**src/rtl/insn_fetch_unit_pkg.sv**
```systemverilog
// Shared types and constants for the instruction fetch stage.
package insn_fetch_unit_pkg;

    typedef enum logic [1:0] {
        S_IDLE = 2'd0,
        S_REQ  = 2'd1,
        S_HOLD = 2'd2
    } state_e;

    localparam int INSN_W = 32;
    localparam int PC_W   = 64;
    localparam int OFF_W  = 26;
    localparam int CNT_W  = 32;

    localparam logic [PC_W-1:0] PC_INC = 64'd4;

    localparam logic RK_REL = 1'b0;
    localparam logic RK_REG = 1'b1;

    // Counter increment that sticks at all-ones instead of wrapping.
    function automatic logic [CNT_W-1:0] sat_inc(input logic [CNT_W-1:0] v);
        return (v == {CNT_W{1'b1}}) ? v : v + 1'b1;
    endfunction

endpackage

```
**src/rtl/insn_fetch_unit_if.sv**
```systemverilog
// Memory-side and decode-side handshakes of the fetch stage; master is the fetch unit.
interface insn_fetch_unit_if;
    import insn_fetch_unit_pkg::*;

    logic                     imem_req;
    logic [PC_W-1:0]          imem_addr;
    logic                     imem_ack;
    logic [INSN_W-1:0]        imem_data;
    logic [INSN_W-1:0]        insn;
    logic [PC_W-1:0]          insn_pc;
    logic                     insn_valid;
    logic                     insn_ready;
    logic                     redirect;
    logic                     redirect_kind;
    logic signed [OFF_W-1:0]  br_offset;
    logic [PC_W-1:0]          br_reg;

    modport master (
        output imem_req, imem_addr, insn, insn_pc, insn_valid,
        input  imem_ack, imem_data, insn_ready, redirect, redirect_kind, br_offset, br_reg
    );

    modport slave (
        input  imem_req, imem_addr, insn, insn_pc, insn_valid,
        output imem_ack, imem_data, insn_ready, redirect, redirect_kind, br_offset, br_reg
    );

endinterface

```
**src/rtl/insn_fetch_unit_branch_target_calc.sv**
```systemverilog
// Branch target: PC-relative word offset or register-indirect, always word aligned.
module branch_target_calc
    import insn_fetch_unit_pkg::*;
(
    input  logic [PC_W-1:0]         insn_pc_i,
    input  logic signed [OFF_W-1:0] br_offset_i,
    input  logic [PC_W-1:0]         br_reg_i,
    input  logic                    redirect_kind_i,
    output logic [PC_W-1:0]         target_o
);

    logic signed [PC_W-1:0] off_ext;
    logic [PC_W-1:0]        raw;

    assign off_ext  = {{(PC_W-OFF_W-2){br_offset_i[OFF_W-1]}}, br_offset_i, 2'b00};
    assign raw      = (redirect_kind_i == RK_REG) ? br_reg_i : insn_pc_i + off_ext;
    assign target_o = raw & ~64'd3;

endmodule

```
**src/rtl/insn_fetch_unit.sv**
```systemverilog
// Fetch stage: PC, one-outstanding imem request, held instruction and branch redirect.
// Optional FETCH_PERF_EN adds saturating fetch/stall counters.
module insn_fetch_unit
    import insn_fetch_unit_pkg::*;
#(
    parameter logic [63:0] RESET_PC = 64'h0
) (
    input  logic               clock,
    input  logic               reset,
    insn_fetch_unit_if.master  bus,
`ifdef FETCH_PERF_EN
    output logic [CNT_W-1:0]   fetch_count,
    output logic [CNT_W-1:0]   stall_count,
`endif
    output logic [PC_W-1:0]    pc
);

    state_e              state_q, state_d;
    logic [PC_W-1:0]     pc_q, pc_d;
    logic [INSN_W-1:0]   insn_q, insn_d;
    logic [PC_W-1:0]     insn_pc_q, insn_pc_d;
    logic [PC_W-1:0]     target;

    branch_target_calc u_btc (
        .insn_pc_i       (insn_pc_q),
        .br_offset_i     (bus.br_offset),
        .br_reg_i        (bus.br_reg),
        .redirect_kind_i (bus.redirect_kind),
        .target_o        (target)
    );

    always_comb begin
        state_d   = state_q;
        pc_d      = pc_q;
        insn_d    = insn_q;
        insn_pc_d = insn_pc_q;
        case (state_q)
            S_IDLE: state_d = S_REQ;
            S_REQ: begin
                if (bus.imem_ack) begin
                    insn_d    = bus.imem_data;
                    insn_pc_d = pc_q;
                    pc_d      = pc_q + PC_INC;
                    state_d   = S_HOLD;
                end
            end
            S_HOLD: begin
                // pc already points past insn_pc, so only a taken branch touches it.
                if (bus.insn_ready) begin
                    if (bus.redirect) pc_d = target;
                    state_d = S_REQ;
                end
            end
            default: state_d = S_IDLE;
        endcase
    end

    always_ff @(posedge clock) begin
        if (reset) begin
            state_q   <= S_IDLE;
            pc_q      <= RESET_PC;
            insn_q    <= '0;
            insn_pc_q <= '0;
        end else begin
            state_q   <= state_d;
            pc_q      <= pc_d;
            insn_q    <= insn_d;
            insn_pc_q <= insn_pc_d;
        end
    end

    assign bus.imem_req   = (state_q == S_REQ);
    assign bus.imem_addr  = pc_q;
    assign bus.insn       = insn_q;
    assign bus.insn_pc    = insn_pc_q;
    assign bus.insn_valid = (state_q == S_HOLD);
    assign pc             = pc_q;

`ifdef FETCH_PERF_EN
    logic [CNT_W-1:0] fetch_cnt_q, fetch_cnt_d;
    logic [CNT_W-1:0] stall_cnt_q, stall_cnt_d;

    always_comb begin
        fetch_cnt_d = fetch_cnt_q;
        stall_cnt_d = stall_cnt_q;
        if (state_q == S_REQ && bus.imem_ack) fetch_cnt_d = sat_inc(fetch_cnt_q);
        if ((state_q == S_REQ && !bus.imem_ack) || (state_q == S_HOLD && !bus.insn_ready))
            stall_cnt_d = sat_inc(stall_cnt_q);
    end

    always_ff @(posedge clock) begin
        if (reset) begin
            fetch_cnt_q <= '0;
            stall_cnt_q <= '0;
        end else begin
            fetch_cnt_q <= fetch_cnt_d;
            stall_cnt_q <= stall_cnt_d;
        end
    end

    assign fetch_count = fetch_cnt_q;
    assign stall_count = stall_cnt_q;
`endif

endmodule

```
**src/flat_wrapper.sv**
```systemverilog
// flat-port wrapper written by rule: the top's interface ports become plain ports
module insn_fetch_unit_flat import insn_fetch_unit_pkg::*;
#(
    parameter logic [63:0] RESET_PC = 64'h0
)
  (clock, reset, pc, bus_imem_req, bus_imem_addr, bus_insn, bus_insn_pc, bus_insn_valid, bus_imem_ack, bus_imem_data, bus_insn_ready, bus_redirect, bus_redirect_kind, bus_br_offset, bus_br_reg);
  insn_fetch_unit_if bus_i ();
  input  logic clock;
  input  logic reset;
  output logic [PC_W-1:0] pc;
  output wire logic [$bits(bus_i.imem_req)-1:0] bus_imem_req;
  output wire logic [$bits(bus_i.imem_addr)-1:0] bus_imem_addr;
  output wire logic [$bits(bus_i.insn)-1:0] bus_insn;
  output wire logic [$bits(bus_i.insn_pc)-1:0] bus_insn_pc;
  output wire logic [$bits(bus_i.insn_valid)-1:0] bus_insn_valid;
  input wire logic [$bits(bus_i.imem_ack)-1:0] bus_imem_ack;
  input wire logic [$bits(bus_i.imem_data)-1:0] bus_imem_data;
  input wire logic [$bits(bus_i.insn_ready)-1:0] bus_insn_ready;
  input wire logic [$bits(bus_i.redirect)-1:0] bus_redirect;
  input wire logic [$bits(bus_i.redirect_kind)-1:0] bus_redirect_kind;
  input wire logic [$bits(bus_i.br_offset)-1:0] bus_br_offset;
  input wire logic [$bits(bus_i.br_reg)-1:0] bus_br_reg;
  assign bus_imem_req = bus_i.imem_req;
  assign bus_imem_addr = bus_i.imem_addr;
  assign bus_insn = bus_i.insn;
  assign bus_insn_pc = bus_i.insn_pc;
  assign bus_insn_valid = bus_i.insn_valid;
  assign bus_i.imem_ack = bus_imem_ack;
  assign bus_i.imem_data = bus_imem_data;
  assign bus_i.insn_ready = bus_insn_ready;
  assign bus_i.redirect = bus_redirect;
  assign bus_i.redirect_kind = bus_redirect_kind;
  assign bus_i.br_offset = bus_br_offset;
  assign bus_i.br_reg = bus_br_reg;
  insn_fetch_unit #(.RESET_PC(RESET_PC)) u_core (.clock(clock), .reset(reset), .bus(bus_i), .pc(pc));
endmodule
```
**config.mk**
```make
export PLATFORM = ihp-sg13g2
export DESIGN_NAME = insn_fetch_unit_flat
export DESIGN_NICKNAME = d
export VERILOG_FILES = /design/src/rtl/insn_fetch_unit_pkg.sv /design/src/rtl/insn_fetch_unit_if.sv /design/src/rtl/insn_fetch_unit_branch_target_calc.sv /design/src/rtl/insn_fetch_unit.sv /design/src/flat_wrapper.sv
export SDC_FILE = /design/constraint.sdc
export NUM_CORES = 1
export LEC_CHECK = 0
export ABC_AREA = 1
export BUFFER_PORTS_ARGS = -buffer_cell sg13g2_buf_2
export CAP_MARGIN = 10
export CORE_ASPECT_RATIO = 0.75
export CORE_UTILIZATION = 25
export CTS_BUF_LIST = sg13g2_buf_4 sg13g2_buf_8
export DETAILED_ROUTE_END_ITERATION = 7
export GPL_TIMING_DRIVEN = 1
export PLACE_DENSITY_LB_ADDON = 0.08
export SLEW_MARGIN = 10
export SYNTH_ARGS = -nofsm -noshare
export SYNTH_HDL_FRONTEND = slang
export SYNTH_SLANG_ARGS = --single-unit
```
**constraint.sdc**
```tcl
create_clock -name clock -period 10.3 [get_ports clock]
set_clock_uncertainty 0.2 [all_clocks]
set_input_delay 0.515 -clock clock [delete_from_list [all_inputs] [get_ports clock]]
set_output_delay 0.515 -clock clock [all_outputs]
set_load 0.02 [all_outputs]
```
# ---- After elaboration in Yosys (flattened, before gate mapping)
# Index checks and enable logic that the tools add are counted.
# W data, S select, Z words.
dict set report totals {
  input_bits 128
  output_inout_bits 226
  register_bits 162
  wordCells 24
}
dict set report op_classes {
  n_addsub 2
  n_reduce_logical 5
  muxes 8
  n_eq_ne 5
}
# operator count
set ops {}
lappend ops {{$mux W64} 4}
lappend ops {{$pmux W64 S2} 1}
lappend ops {{$add A64 B3 Y64 const B} 1}
lappend ops {{$add A64 B64 Y64} 1}
lappend ops {{$ne A2 B1 Y1 const B} 3}
lappend ops {{$pmux W2 S3} 1}
lappend ops {{$mux W2} 2}
lappend ops {{$reduce_and A2 Y1} 2}
lappend ops {{$reduce_and A4 Y1} 1}
lappend ops {{$eq A2 B1 Y1 const B} 1}
lappend ops {{$eq A2 B2 Y1 const B} 1}
lappend ops {{$logic_not A2 Y1} 1}
lappend ops {{$reduce_bool A2 Y1} 1}

# ---- Logic depth before layout (Yosys ltp)
# Gate-level depths: netlist (run 1).
dict set report logic_depth {
  depth_word 5
  ltp_mapped 46
  depth_no_buf 46
}

# ---- By module
# A second synthesis (run 1) with hierarchy kept.
dict set report unflattened {
  cells_unflattened 1706
  area_unflattened_um2 21204.6
}
# module seq_area_each_um2 instances area_each_um2 cells_per_inst
set modules_own_cells {}
lappend modules_own_cells {insn_fetch_unit 7936.2 1 14585.7 969}
lappend modules_own_cells {branch_target_calc 0.0 1 6618.9 737}

# ---- Worst setup path before layout (run 1)
# Ideal clock, no wire load.
dict set report synth_timing {
  path_type {reg-to-reg}
  startpoint {register u_core.pc_q[3], in the netlist u_core.bus.imem_addr[3]}
  endpoint {register u_core.pc_q[63], in the netlist u_core.bus.imem_addr[63]}
  setup_time_ps 123
  path_buffers 1
  path_stages_with_launch 39
  t_required_ps 9977
  synth_period_minus_slack_ps 3814
  arrival_time_ps 3491
  path_slack_ps 6486
  cell_sequence {dfrbpq_1 > nand2_2 > inv_2 > nand2_2 > nor2_2 > nand2_2 > nor3_2 > nand2_2 > nor3_2 > nand2_2 > nor3_2 > nand2_2 > nor3_2 > nand2_2 > nor3_2 > nand2_2 > nor3_2 > nand2_2 > [... 3 more ...] > nand2_2 > nor3_2 > nand2_2 > nor2_2 > nand2_2 > nor2_2 > nand2_2 > nor2_2 > nand2_2 > nor2_2 > nand2_2 > nor2_2 > nand2_2 > nor2_2 > nand4_1 > xnor2_1 > a21oi_2 > a21oi_2}
}
dict set report synth_between {
  elab_chain_cells 3
}
# item line
set synth_rtl {}
lappend synth_rtl {{start, declared} insn_fetch_unit.sv:19} ;# logic [PC_W-1:0] pc_q, pc_d;
lappend synth_rtl {{start signal, assigned} insn_fetch_unit.sv:66} ;# pc_q <= pc_d;
lappend synth_rtl {{$add A64 B3 Y64} insn_fetch_unit.sv:43} ;# pc_d = pc_q + PC_INC;
lappend synth_rtl {{$mux W64} insn_fetch_unit.sv:40} ;# if (bus.imem_ack) begin
lappend synth_rtl {{$pmux W64 S2} insn_fetch_unit.sv:37} ;# case (state_q)
# Every way passes these cells. The select of a mux whose other input is x is not followed.
# A chain may end at the register's enable or synchronous reset.

# ---- Final worst setup path (run 1)
# Same ends and word-level chain as after synthesis.

==> flow_metrics.py, run 1 <==
metrics = {
    "critical_path": {
        "critPathKind": "flip-flop to flip-flop",
        "crit_top_cell": "nand2_2",
        "critPathLaunchType": "flip-flop",
        "slowest_stage": "dfrbpq_1",
        "crit_required_ns": 10.31,
        "worstPathArrival_ns": 4.63,
        "r2r.worst_path.cells": 37,
        "cp_max_fo": 5,
        "slowest_delay_ns": 0.26,
        "crit_path_end_kind": "flip-flop",
    },
    "detailed_routing": {
        "firstDrtPassIters": 4,
        "drc": 0,
        "viasPerCell": 5.46,
        "via_count": 12400,
        "post_drt_wl_per_cell_um": 28.5,
        "drt_wl_total_um": 64700,
        "drtAntennaViolNets": 0,
        "drtIter0Drc": 614,
    },
    "power_and_ir_drop": {
        "clkPwrFrac_pct": 31.0,
        "powerDensity_nw_per_um2": 69.0,
        "ir_drop_mv": 1.98,
        "p_switching_uw": 456,
        "seqPwrFrac_pct": 51.3,
        "leakagePower_uw": 3.66,
        "p_sw_share_pct": 25.2,
        "p_int_uw": 1350,
        "combPwrFrac_pct": 17.7,
    },
    "die": {
        "start_util_pct": 25.3,
        "rows": 66,
        "die-area_um2": 107000,
        "die_x_um": 371,
        "ios": 354,
        "fp.dieH_um": 287,
        "core_um2": 83800,
        "nWellTaps": 0,
    },
    "sta": {
        "period_minus_slack_ns": 4.62,
        "setup_tns_ns": 0,
        "setup_viol": 0,
        "fmax_ghz": 0.216,
        "drv_fanout": 1,
        "fin_ws_ns": 5.68,
        "final-hold-violation-count": 0,
        "worst_slew_pin_slew_ns": 0.290,
        "rsz0062_at_grt": "no",
        "slew_violations": 0,
        "relSlewSlack_pct": 88.4,
        "fin_crit_sh_pct": 44.9,
    },
    "global_route": {
        "grt_pass1_wl_um": 94300,
        "grt_overflow": 0,
        "grt_pass1_vias": 13100,
        "grt_usage_pct": 7.78,
        "grt_max_degree": 17,
        "antenna_found_initial": 0,
    },
    "placement": {
        "hpwl_um": 54300,
        "pre_cts_ws_ns": 5.69,
        "port_buffers": 345,
        "routabilityCongestion": 0.527,
    },
    "cells_and_area": {
        "antenna_cells": 0,
        "fillers": 5908,
        "drive_gt1_share_pct": 18.9,
        "nets": 2399,
        "syn_to_final_growth_pct": 23.8,
    },
    "min_path": {
        "hold_class": "flip-flop to flip-flop",
        "min_path_cells": 2,
    },
    "clocking": {
        "postCtsHoldBufs": 0,
        "clkTransAtPathRegs_ns": 0.03,
        "cts_tree": "built",
        "htree_num_levels": 5,
        "cts_resized": 0,
        "cts_buffer_depth": 3,
        "worstSkewPairLatency_ns": 0.33,
        "cts.root.buffer_cell": "buf_8",
        "numCtsBuffers": 49,
        "cts_sinks": 158,
        "cts_setup_buffers": 0,
    },
    "synth": {
        "yosys_warnings": 1,
        "postSynthAreaPerCell_um2": 12.1,
        "syn-cell-area_um2": 21200,
        "synthFlopType": "dfrbpq_1",
        "synthTopCellsByArea": "dfrbpq_1 (36%), a21oi_1 (12%), o21ai_1 (10%)",
        "yosysSeqAreaShare_pct": 36.5,
        "netlist.area_leader.share_pct": 36.5,
        "ys_types": 29,
        "syn-instance-count": 1751,
        "ys_ff_latch": 158,
        "synth.most_common_cell": "a21oi_1",
        "post-synth-top-area-cell": "dfrbpq_1",
        "netlist_top_cells_count": "a21oi_1 (279), inv_1 (250), o21ai_1 (233)",
    },
    "run_status": {
        "violations": "fanout limit",
        "status": "finished with violations",
    },
    "run": {
        "cap_viol_max_count": 0,
    },
}
## worst max-delay path: cells and delay by family (launching register included)
kind,cells,cell delay [ns]
AND/OR/NAND/NOR,33,3.69
flip-flops,1,0.26
AO/OA/AOI/OAI,2,0.14
buffers and inverters,1,0.04
XOR/XNOR,1,0.15
## power by group through the flow
stage	clock network (uW)	registers (uW)	logic (uW)
after floorplan	0	946	186
after global placement	0	937	324
after detailed placement	0	938	324
after CTS	574	931	325
after global routing	604	937	360
final	561	929	321
## registers in the layout, indices dropped and copies added, names as in the netlist
| signal | count |
|---|---|
| u_core.state_q | 2 |
| u_core.bus.insn_pc | 62 |
| u_core.bus.imem_addr | 62 |
| u_core.bus.insn | 32 |
## final cells by class
type                            instances  area, um2  share of cell area, %
Inverter                              253       1380                   5.26
Multi-Input combinational cell       1181      10800                   41.1
Tie cell                              164       1190                   4.53
Clock buffer                           49       1160                   4.40
Clock inverter                          2       10.9                 0.0415
Timing Repair Buffer                  464       3990                   15.2
Sequential cell                       158       7740                   29.5
## kinds of logic after synthesis
logic type      count (synthesis)  synth area share (%)
other cells                     2                0.0684
simple gates                  558                  21.5
compound gates                567                  25.5
buf+inv                       410                  12.6
flops                         158                  36.5
xor+xnor                       56                  3.83
## worst paths after layout
kind / slack, ns / from / end
hold reg to reg: 0.08 / u_core.bus.insn[13]$_SDFFE_PP0P_ / u_core.bus.insn[13]$_SDFFE_PP0P_
hold / removal: 0.08 / u_core.bus.insn[13]$_SDFFE_PP0P_ / u_core.bus.insn[13]$_SDFFE_PP0P_
setup reg to reg: 5.68 / u_core.bus.imem_addr[3]$_SDFFE_PP0P_ / u_core.bus.imem_addr[63]$_SDFFE_PP0P_
setup / recovery: 5.68 / u_core.bus.imem_addr[3]$_SDFFE_PP0P_ / u_core.bus.imem_addr[63]$_SDFFE_PP0P_
## per-stage QoR
step | total power, uW | hold slack [ns] | cells | area (um2) | utilization (%)
6_report | 1810 | 0.0840 | 2271 | 26300 | 31.3
4_1_cts | 1830 | 0.0885 | 2271 | 26300 | 31.3
5_1_grt | 1900 | 0.105 | 2271 | 26300 | 31.3
3_5_place_dp | 1260 | 0.0807 | 2220 | 25100 | 29.9
2_1_floorplan | 1130 | 0.125 | 1913 | 22400 | -
3_3_place_gp | 1260 | 0.0755 | 2220 | 25100 | 29.9
## placed cells by master, fill, tap and decap left out, types with 7 or more instances in the layout
cell      netlist  routed
nand2_1       161     161
xor2_1         43      43
buf_1         148     119
buf_2           0     345
a221oi_1       43      43
o21ai_1       233     233
and2_1         16      16
nand2_2        16      16
xnor2_1        13      13
nand2b_1       59      59
nor3_2          8       8
buf_8           9      49
a21oi_1       279     279
nor3_1         38      38
inv_1         250     252
nor2_1        193     193
nor2_2          7       7
a21o_1          7       7
tiehi           1     158
nand3_1        37      37
nor2b_1         8       8
dfrbpq_1      158     158
## metal layers
layer / wire, um / part of all wire (%) / GRT usage, %
Metal3: 28900 / 45 / 13.2
Metal2: 34800 / 54 / 18.4
Metal4: 981 / 1.5 / 0
Metal5: 0 / 0 / 0
Note: power is estimated with default switching activity, not from simulation.
==> run 2: changes to the inputs <==
==> constraint.sdc (replaced) <==
create_clock -name clock -period 3.7 [get_ports clock]
set_clock_uncertainty 0.2 [all_clocks]
set_input_delay 0.185 -clock clock [delete_from_list [all_inputs] [get_ports clock]]
set_output_delay 0.185 -clock clock [all_outputs]
set_load 0.02 [all_outputs]
==> run 2 against run 1 <==
Worst hold slack lost 0.049 ns. Sequential power grew to 2.8 times the previous value. Global-route usage grew 0.49 points. The flow finishes with violations (fanout limit, setup timing). Largest power group unchanged. Routed wire length grew 8.2%. Core utilization grew 4.8 points. Maximum frequency grew 17%.
==> flow_metrics.py, run 2 (synthesized netlist as in run 1, its figures left out) <==
metrics = {
    "critical_path": {
        "crit_top_cell": "nand2_2",
        "critPathLaunchType": "flip-flop",
        "crit_required_ns": 3.72,
        "crit_path_end_kind": "flip-flop",
        "slowest_stage": "dfrbpq_2",
        "cp_max_fo": 3,
        "r2r.worst_path.cells": 40,
        "reg2reg_slack_ns": -0.24,
        "critPathKind": "flip-flop to flip-flop",
        "worstPathArrival_ns": 3.96,
        "slowest_delay_ns": 0.19,
    },
    "cells_and_area": {
        "syn_to_final_growth_pct": 42.6,
        "stdcell_count": 2633,
        "stdcell_area_um2": 30300,
        "nets": 2761,
        "post-route-util_pct": 36.1,
        "final_cell_mix": "buf_2 (363), buf_1 (362), a21oi_1 (270)",
        "final_common_cell": "buf_2",
        "drive_gt1_share_pct": 20.3,
        "antenna_cells": 0,
    },
    "placement": {
        "hpwl_um": 56100,
        "port_buffers": 345,
        "dp_cells": 2333,
        "routabilityCongestion": 0.521,
        "placed_area_um2": 25900,
    },
    "detailed_routing": {
        "drtAntennaViolNets": 0,
        "viasPerCell": 5.23,
        "drc": 0,
        "firstDrtPassIters": 5,
        "wl_metal2_um": 38500,
        "post_drt_wl_per_cell_um": 26.6,
        "drtIter0Drc": 695,
        "drt_wl_total_um": 70000,
        "wl_metal4_um": 1500,
        "dr_wl_metal3_um": 29900,
        "via_count": 13800,
    },
    "sta": {
        "hold_ws_ns": 0.0347,
        "rsz0062_at_grt": "yes",
        "setup_tns_ns": -2.31,
        "drv_fanout": 1,
        "setup_viol": 16,
        "slew_violations": 0,
        "worst_slew_pin_slew_ns": 0.365,
        "relSlewSlack_pct": 85.4,
        "fmax_ghz": 0.254,
        "fin_crit_sh_pct": 107,
        "final-hold-violation-count": 0,
        "fin_ws_ns": -0.243,
        "period_minus_slack_ns": 3.94,
    },
    "clocking": {
        "cts_buffer_depth": 3,
        "htree_num_levels": 5,
        "worstSkewPairLatency_ns": 0.33,
        "cts.root.buffer_cell": "buf_8",
        "cts_sinks": 158,
        "numCtsBuffers": 49,
        "cts_tree": "built",
        "clkTransAtPathRegs_ns": 0.03,
    },
    "global_route": {
        "grt_usage_pct": 8.27,
        "grt_pass1_wl_um": 101000,
        "grt_max_degree": 17,
        "antenna_found_initial": 0,
        "grt_pass1_vias": 14000,
        "grt_overflow": 0,
    },
    "die": {
        "fp.dieH_um": 287,
        "start_util_pct": 25.3,
        "die-area_um2": 107000,
        "die_x_um": 371,
        "nWellTaps": 0,
        "ios": 354,
        "core_um2": 83800,
        "rows": 66,
    },
    "min_path": {
        "min_path_cells": 4,
        "hold_class": "primary input to flip-flop",
    },
    "run_status": {
        "violations": "fanout limit, setup timing",
        "status": "finished with violations",
    },
    "run": {
        "cap_viol_max_count": 0,
    },
    "power_and_ir_drop": {
        "powerDensity_nw_per_um2": 171,
        "ir_drop_mv": 2.89,
        "leakagePower_uw": 3.46,
    },
}
[run 2: cell count changes in the layout (fill, tap and decap cells not counted), sizes merged]
cell	previous run	this run
buf	513	781
dlygate4sd3	0	94
[run 2: layout make-up]
class	count	area, um2
clock inverter	2	10.9
fill	5766	53600
timing repair buffer	826	7610
inverter	253	1390
clock buffer	49	1160
multi-input combinational	1181	11100
sequential	158	7750
tie	164	1190
[run 2: path summary, 6_finish.rpt]
path	from	to
min reg2reg	u_core.bus.insn[20]$_SDFFE_PP0P_	u_core.bus.insn[20]$_SDFFE_PP0P_
max	u_core.bus.imem_addr[3]$_SDFFE_PP0P_	u_core.bus.imem_addr[62]$_SDFFE_PP0P_
min	bus_br_reg[34]	u_core.bus.imem_addr[34]$_SDFFE_PP0P_
max reg2reg	u_core.bus.imem_addr[3]$_SDFFE_PP0P_	u_core.bus.imem_addr[62]$_SDFFE_PP0P_
[run 2: routing by layer]
layer   GRT usage, %  part of all wire, %
Metal5             0                0.033
Metal4        0.0961                  2.1
Metal2          20.2                   55
Metal3          13.4                   43
[run 2: through the flow]
step | total power [uW] | setup slack, ns
2_1_floorplan | 3150 | -0.0958
6_report | 5180 | -0.243
3_5_place_dp | 3550 | -0.0633
5_1_grt | 5440 | -0.583
4_1_cts | 5180 | -0.0275
3_3_place_gp | 3540 | -0.0863
[run 2: what timing repair did]
item | in CTS | in global routing
endpoints found under the setup margin | 6 | 32
endpoints found under the hold margin | 91 | 0
resized for setup | 5 | 104
hold buffers | 94 | 0
pin swaps | 1 | 44
setup buffers | 85 | 109
[run 2: worst max-delay path, delay by kind of cell (launching register included)]
| kind | cells | cell delay [ns] |
|---|---|---|
| DFF | 1 | 0.19 |
| buffers and inverters | 3 | 0.23 |
| and+or+nand+nor | 36 | 3.16 |
| AOI/OAI and AO/OA | 1 | 0.06 |
[run 2: where the power goes]
| part | switching (uW) | internal (uW) | total, uW |
|---|---|---|---|
| combinational | 636 | 415 | 1050 |
| sequential | 103 | 2480 | 2580 |
| clock | 573 | 971 | 1550 |
==> run 3: changes to the inputs <==
--- a/config.mk
+++ b/config.mk
@@ -8,12 +8,13 @@
 export ABC_AREA = 1
 export BUFFER_PORTS_ARGS = -buffer_cell sg13g2_buf_2
 export CAP_MARGIN = 10
-export CORE_ASPECT_RATIO = 0.75
+export CORE_ASPECT_RATIO = 0.6
 export CORE_UTILIZATION = 25
 export CTS_BUF_LIST = sg13g2_buf_4 sg13g2_buf_8
 export DETAILED_ROUTE_END_ITERATION = 7
 export GPL_TIMING_DRIVEN = 1
 export PLACE_DENSITY_LB_ADDON = 0.08
+export REMOVE_ABC_BUFFERS = 1
 export SLEW_MARGIN = 10
 export SYNTH_ARGS = -nofsm -noshare
 export SYNTH_HDL_FRONTEND = slang
==> run 3 against run 2 <==
Maximum frequency up 3.2%. Die area rose by 0.43%. Combinational power about the same. Clock power rose by 3%. The flow still finishes with violations (fanout limit, setup timing).
==> flow_metrics.py, run 3 (synthesized netlist as in run 1, its figures left out) <==
metrics = {
    "sta": {
        "fin_ws_ns": -0.122,
        "relSlewSlack_pct": 81.9,
        "rsz0062_at_grt": "yes",
        "slew_violations": 0,
        "period_minus_slack_ns": 3.82,
        "final-hold-violation-count": 0,
        "hold_ws_ns": 0.0226,
        "fin_crit_sh_pct": 103,
        "drv_fanout": 1,
        "worst_slew_pin_slew_ns": 0.453,
        "fmax_ghz": 0.262,
        "setup_viol": 7,
    },
    "critical_path": {
        "crit_required_ns": 3.70,
        "crit_path_end_kind": "flip-flop",
        "r2r.worst_path.cells": 38,
        "critPathKind": "flip-flop to flip-flop",
        "rr_endpoint": "u_core.bus.imem_addr[63]$_SDFFE_PP0P_",
        "r2r_start": "u_core.bus.imem_addr[3]$_SDFFE_PP0P_",
        "slowest_delay_ns": 0.18,
        "worstPathArrival_ns": 3.82,
        "critPathLaunchType": "flip-flop",
        "slowest_stage": "dfrbpq_2",
        "cp_max_fo": 3,
        "crit_buf_inv": 2,
        "reg2reg_slack_ns": -0.12,
        "cp_top_family": "simple AND/OR/NAND/NOR gates",
        "crit_top_cell": "nand2_2",
    },
    "clocking": {
        "htree_num_levels": 5,
        "cts.root.buffer_cell": "buf_8",
        "cts_buffer_depth": 3,
        "numCtsBuffers": 49,
        "clkTransAtPathRegs_ns": 0.03,
        "cts_tree": "built",
        "worstSkewPairLatency_ns": 0.32,
        "cts_sinks": 158,
    },
    "die": {
        "core_um2": 83700,
        "fp.dieH_um": 261,
        "start_util_pct": 25.3,
        "rows": 59,
        "ios": 354,
        "die-area_um2": 107000,
        "nWellTaps": 0,
        "die_x_um": 411,
    },
    "placement": {
        "placed_area_um2": 25800,
        "dp_cells": 2319,
        "routabilityCongestion": 0.515,
        "port_buffers": 345,
        "pre_cts_ws_ns": -0.149,
        "hpwl_um": 56800,
    },
    "power_and_ir_drop": {
        "p_sw_share_pct": 25.8,
        "leakagePower_uw": 3.51,
        "seqPwrFrac_pct": 49.8,
        "combPwrFrac_pct": 19.6,
        "ir_drop_mv": 6.86,
        "p_int_uw": 3850,
        "powerDensity_nw_per_um2": 176,
        "clkPwrFrac_pct": 30.6,
        "p_switching_uw": 1340,
    },
    "cells_and_area": {
        "drive_gt1_share_pct": 20.5,
        "antenna_cells": 0,
        "fillers": 5719,
        "final_cell_mix": "buf_2 (359), a21oi_1 (273), buf_1 (269)",
        "nets": 2666,
        "stdcell_count": 2538,
        "post-route-util_pct": 35.2,
        "stdcell_area_um2": 29500,
        "syn_to_final_growth_pct": 39.1,
        "final_common_cell": "buf_2",
    },
    "detailed_routing": {
        "drtIter0Drc": 536,
        "post_drt_wl_per_cell_um": 27.4,
        "drc": 0,
        "drt_wl_total_um": 69500,
        "firstDrtPassIters": 4,
        "drtAntennaViolNets": 0,
        "viasPerCell": 5.25,
        "via_count": 13300,
    },
    "global_route": {
        "grt_pass1_wl_um": 103000,
        "grt_max_degree": 17,
        "grt_pass1_vias": 14400,
        "grt_usage_pct": 8.31,
        "antenna_found_initial": 0,
        "grt_overflow": 0,
    },
    "run_status": {
        "status": "finished with violations",
        "violations": "fanout limit, setup timing",
    },
    "run": {
        "cap_viol_max_count": 0,
    },
    "min_path": {
        "min_path_cells": 4,
        "hold_class": "primary input to flip-flop",
        "worstHoldEndpoint": "u_core.bus.imem_addr[33]$_SDFFE_PP0P_",
        "min_from": "bus_br_reg[33]",
    },
}
-- run 3: cell count changes in the layout (fill, tap and decap cells not counted), sizes merged --
cell / delta
buf: -97
dlygate4sd3: +2
-- run 3: metal layers --
metal / vias to the layer above / wire (um) / global-route usage (%)
Metal4: 0 / 491 / 0.0196
Metal1: 7222 / - / -
Metal5: - / 0 / 0
Metal3: 87 / 34400 / 15.3
Metal2: 6019 / 34600 / 18.0
-- run 3: worst max path at each step --
stage	startpoint	endpoint	slack, ns	depth (start not counted)
CTS	u_core.bus.imem_addr[2]$_SDFFE_PP0P_	u_core.bus.imem_addr[15]$_SDFFE_PP0P_	-0.05	51
finish	u_core.bus.imem_addr[3]$_SDFFE_PP0P_	u_core.bus.imem_addr[63]$_SDFFE_PP0P_	-0.12	38
global placement	u_core.bus.imem_addr[3]$_SDFFE_PP0P_	u_core.bus.imem_addr[42]$_SDFFE_PP0P_	-0.1	29
floorplan	u_core.state_q[0]$_SDFFE_PP0P_	u_core.bus.imem_addr[2]$_SDFFE_PP0P_	-2.04	7
detailed placement	u_core.bus.imem_addr[3]$_SDFFE_PP0P_	u_core.bus.imem_addr[63]$_SDFFE_PP0P_	-0.15	37
global route	u_core.bus.imem_addr[3]$_SDFFE_PP0P_	u_core.bus.imem_addr[63]$_SDFFE_PP0P_	-0.49	38
-- run 3: power by group through the flow --
stage	logic [uW]	registers (uW)	clock network (uW)
floorplan	449	2670	0
global placement	943	2610	0
detailed placement	940	2610	0
CTS	1010	2590	1630
global route	1140	2600	1710
finish	1020	2590	1590
-- run 3: cell type report --
class                           count  area [um2]  area share (%)
Tie cell                          164        1190            4.03
Inverter                          253        1400            4.73
Clock inverter                      2        10.9          0.0369
Multi-Input combinational cell   1181       11100            37.5
Timing Repair Buffer              731        6930            23.5
Sequential cell                   158        7750            26.3
Clock buffer                       49        1160            3.92
-- run 3: repair_timing --
item                                   in CTS  in global routing
pin swaps                                  12                 21
gates resized for setup                    14                 78
setup endpoints to repair                  10                 28
endpoints found under the hold margin      94                  0
setup buffers                              61                 27
hold buffers                               96                  0
-- run 3: metrics by stage --
step | total power, uW | setup TNS (ns)
2_1_floorplan | 3120 | -131.57
3_3_place_gp | 3550 | -0.292
3_5_place_dp | 3550 | -0.659
4_1_cts | 5230 | -0.171
5_1_grt | 5450 | -5.24
6_report | 5190 | -0.663
-- run 3: worst register-to-register path: cells and delay by family (launching register included) --
family	cells	stage delay, ns
xor gates and xnor gates	1	0.15
buffers and inverters	2	0.14
DFF	1	0.18
AOI/OAI and AO/OA	2	0.12
and+or+nand+nor	33	2.86
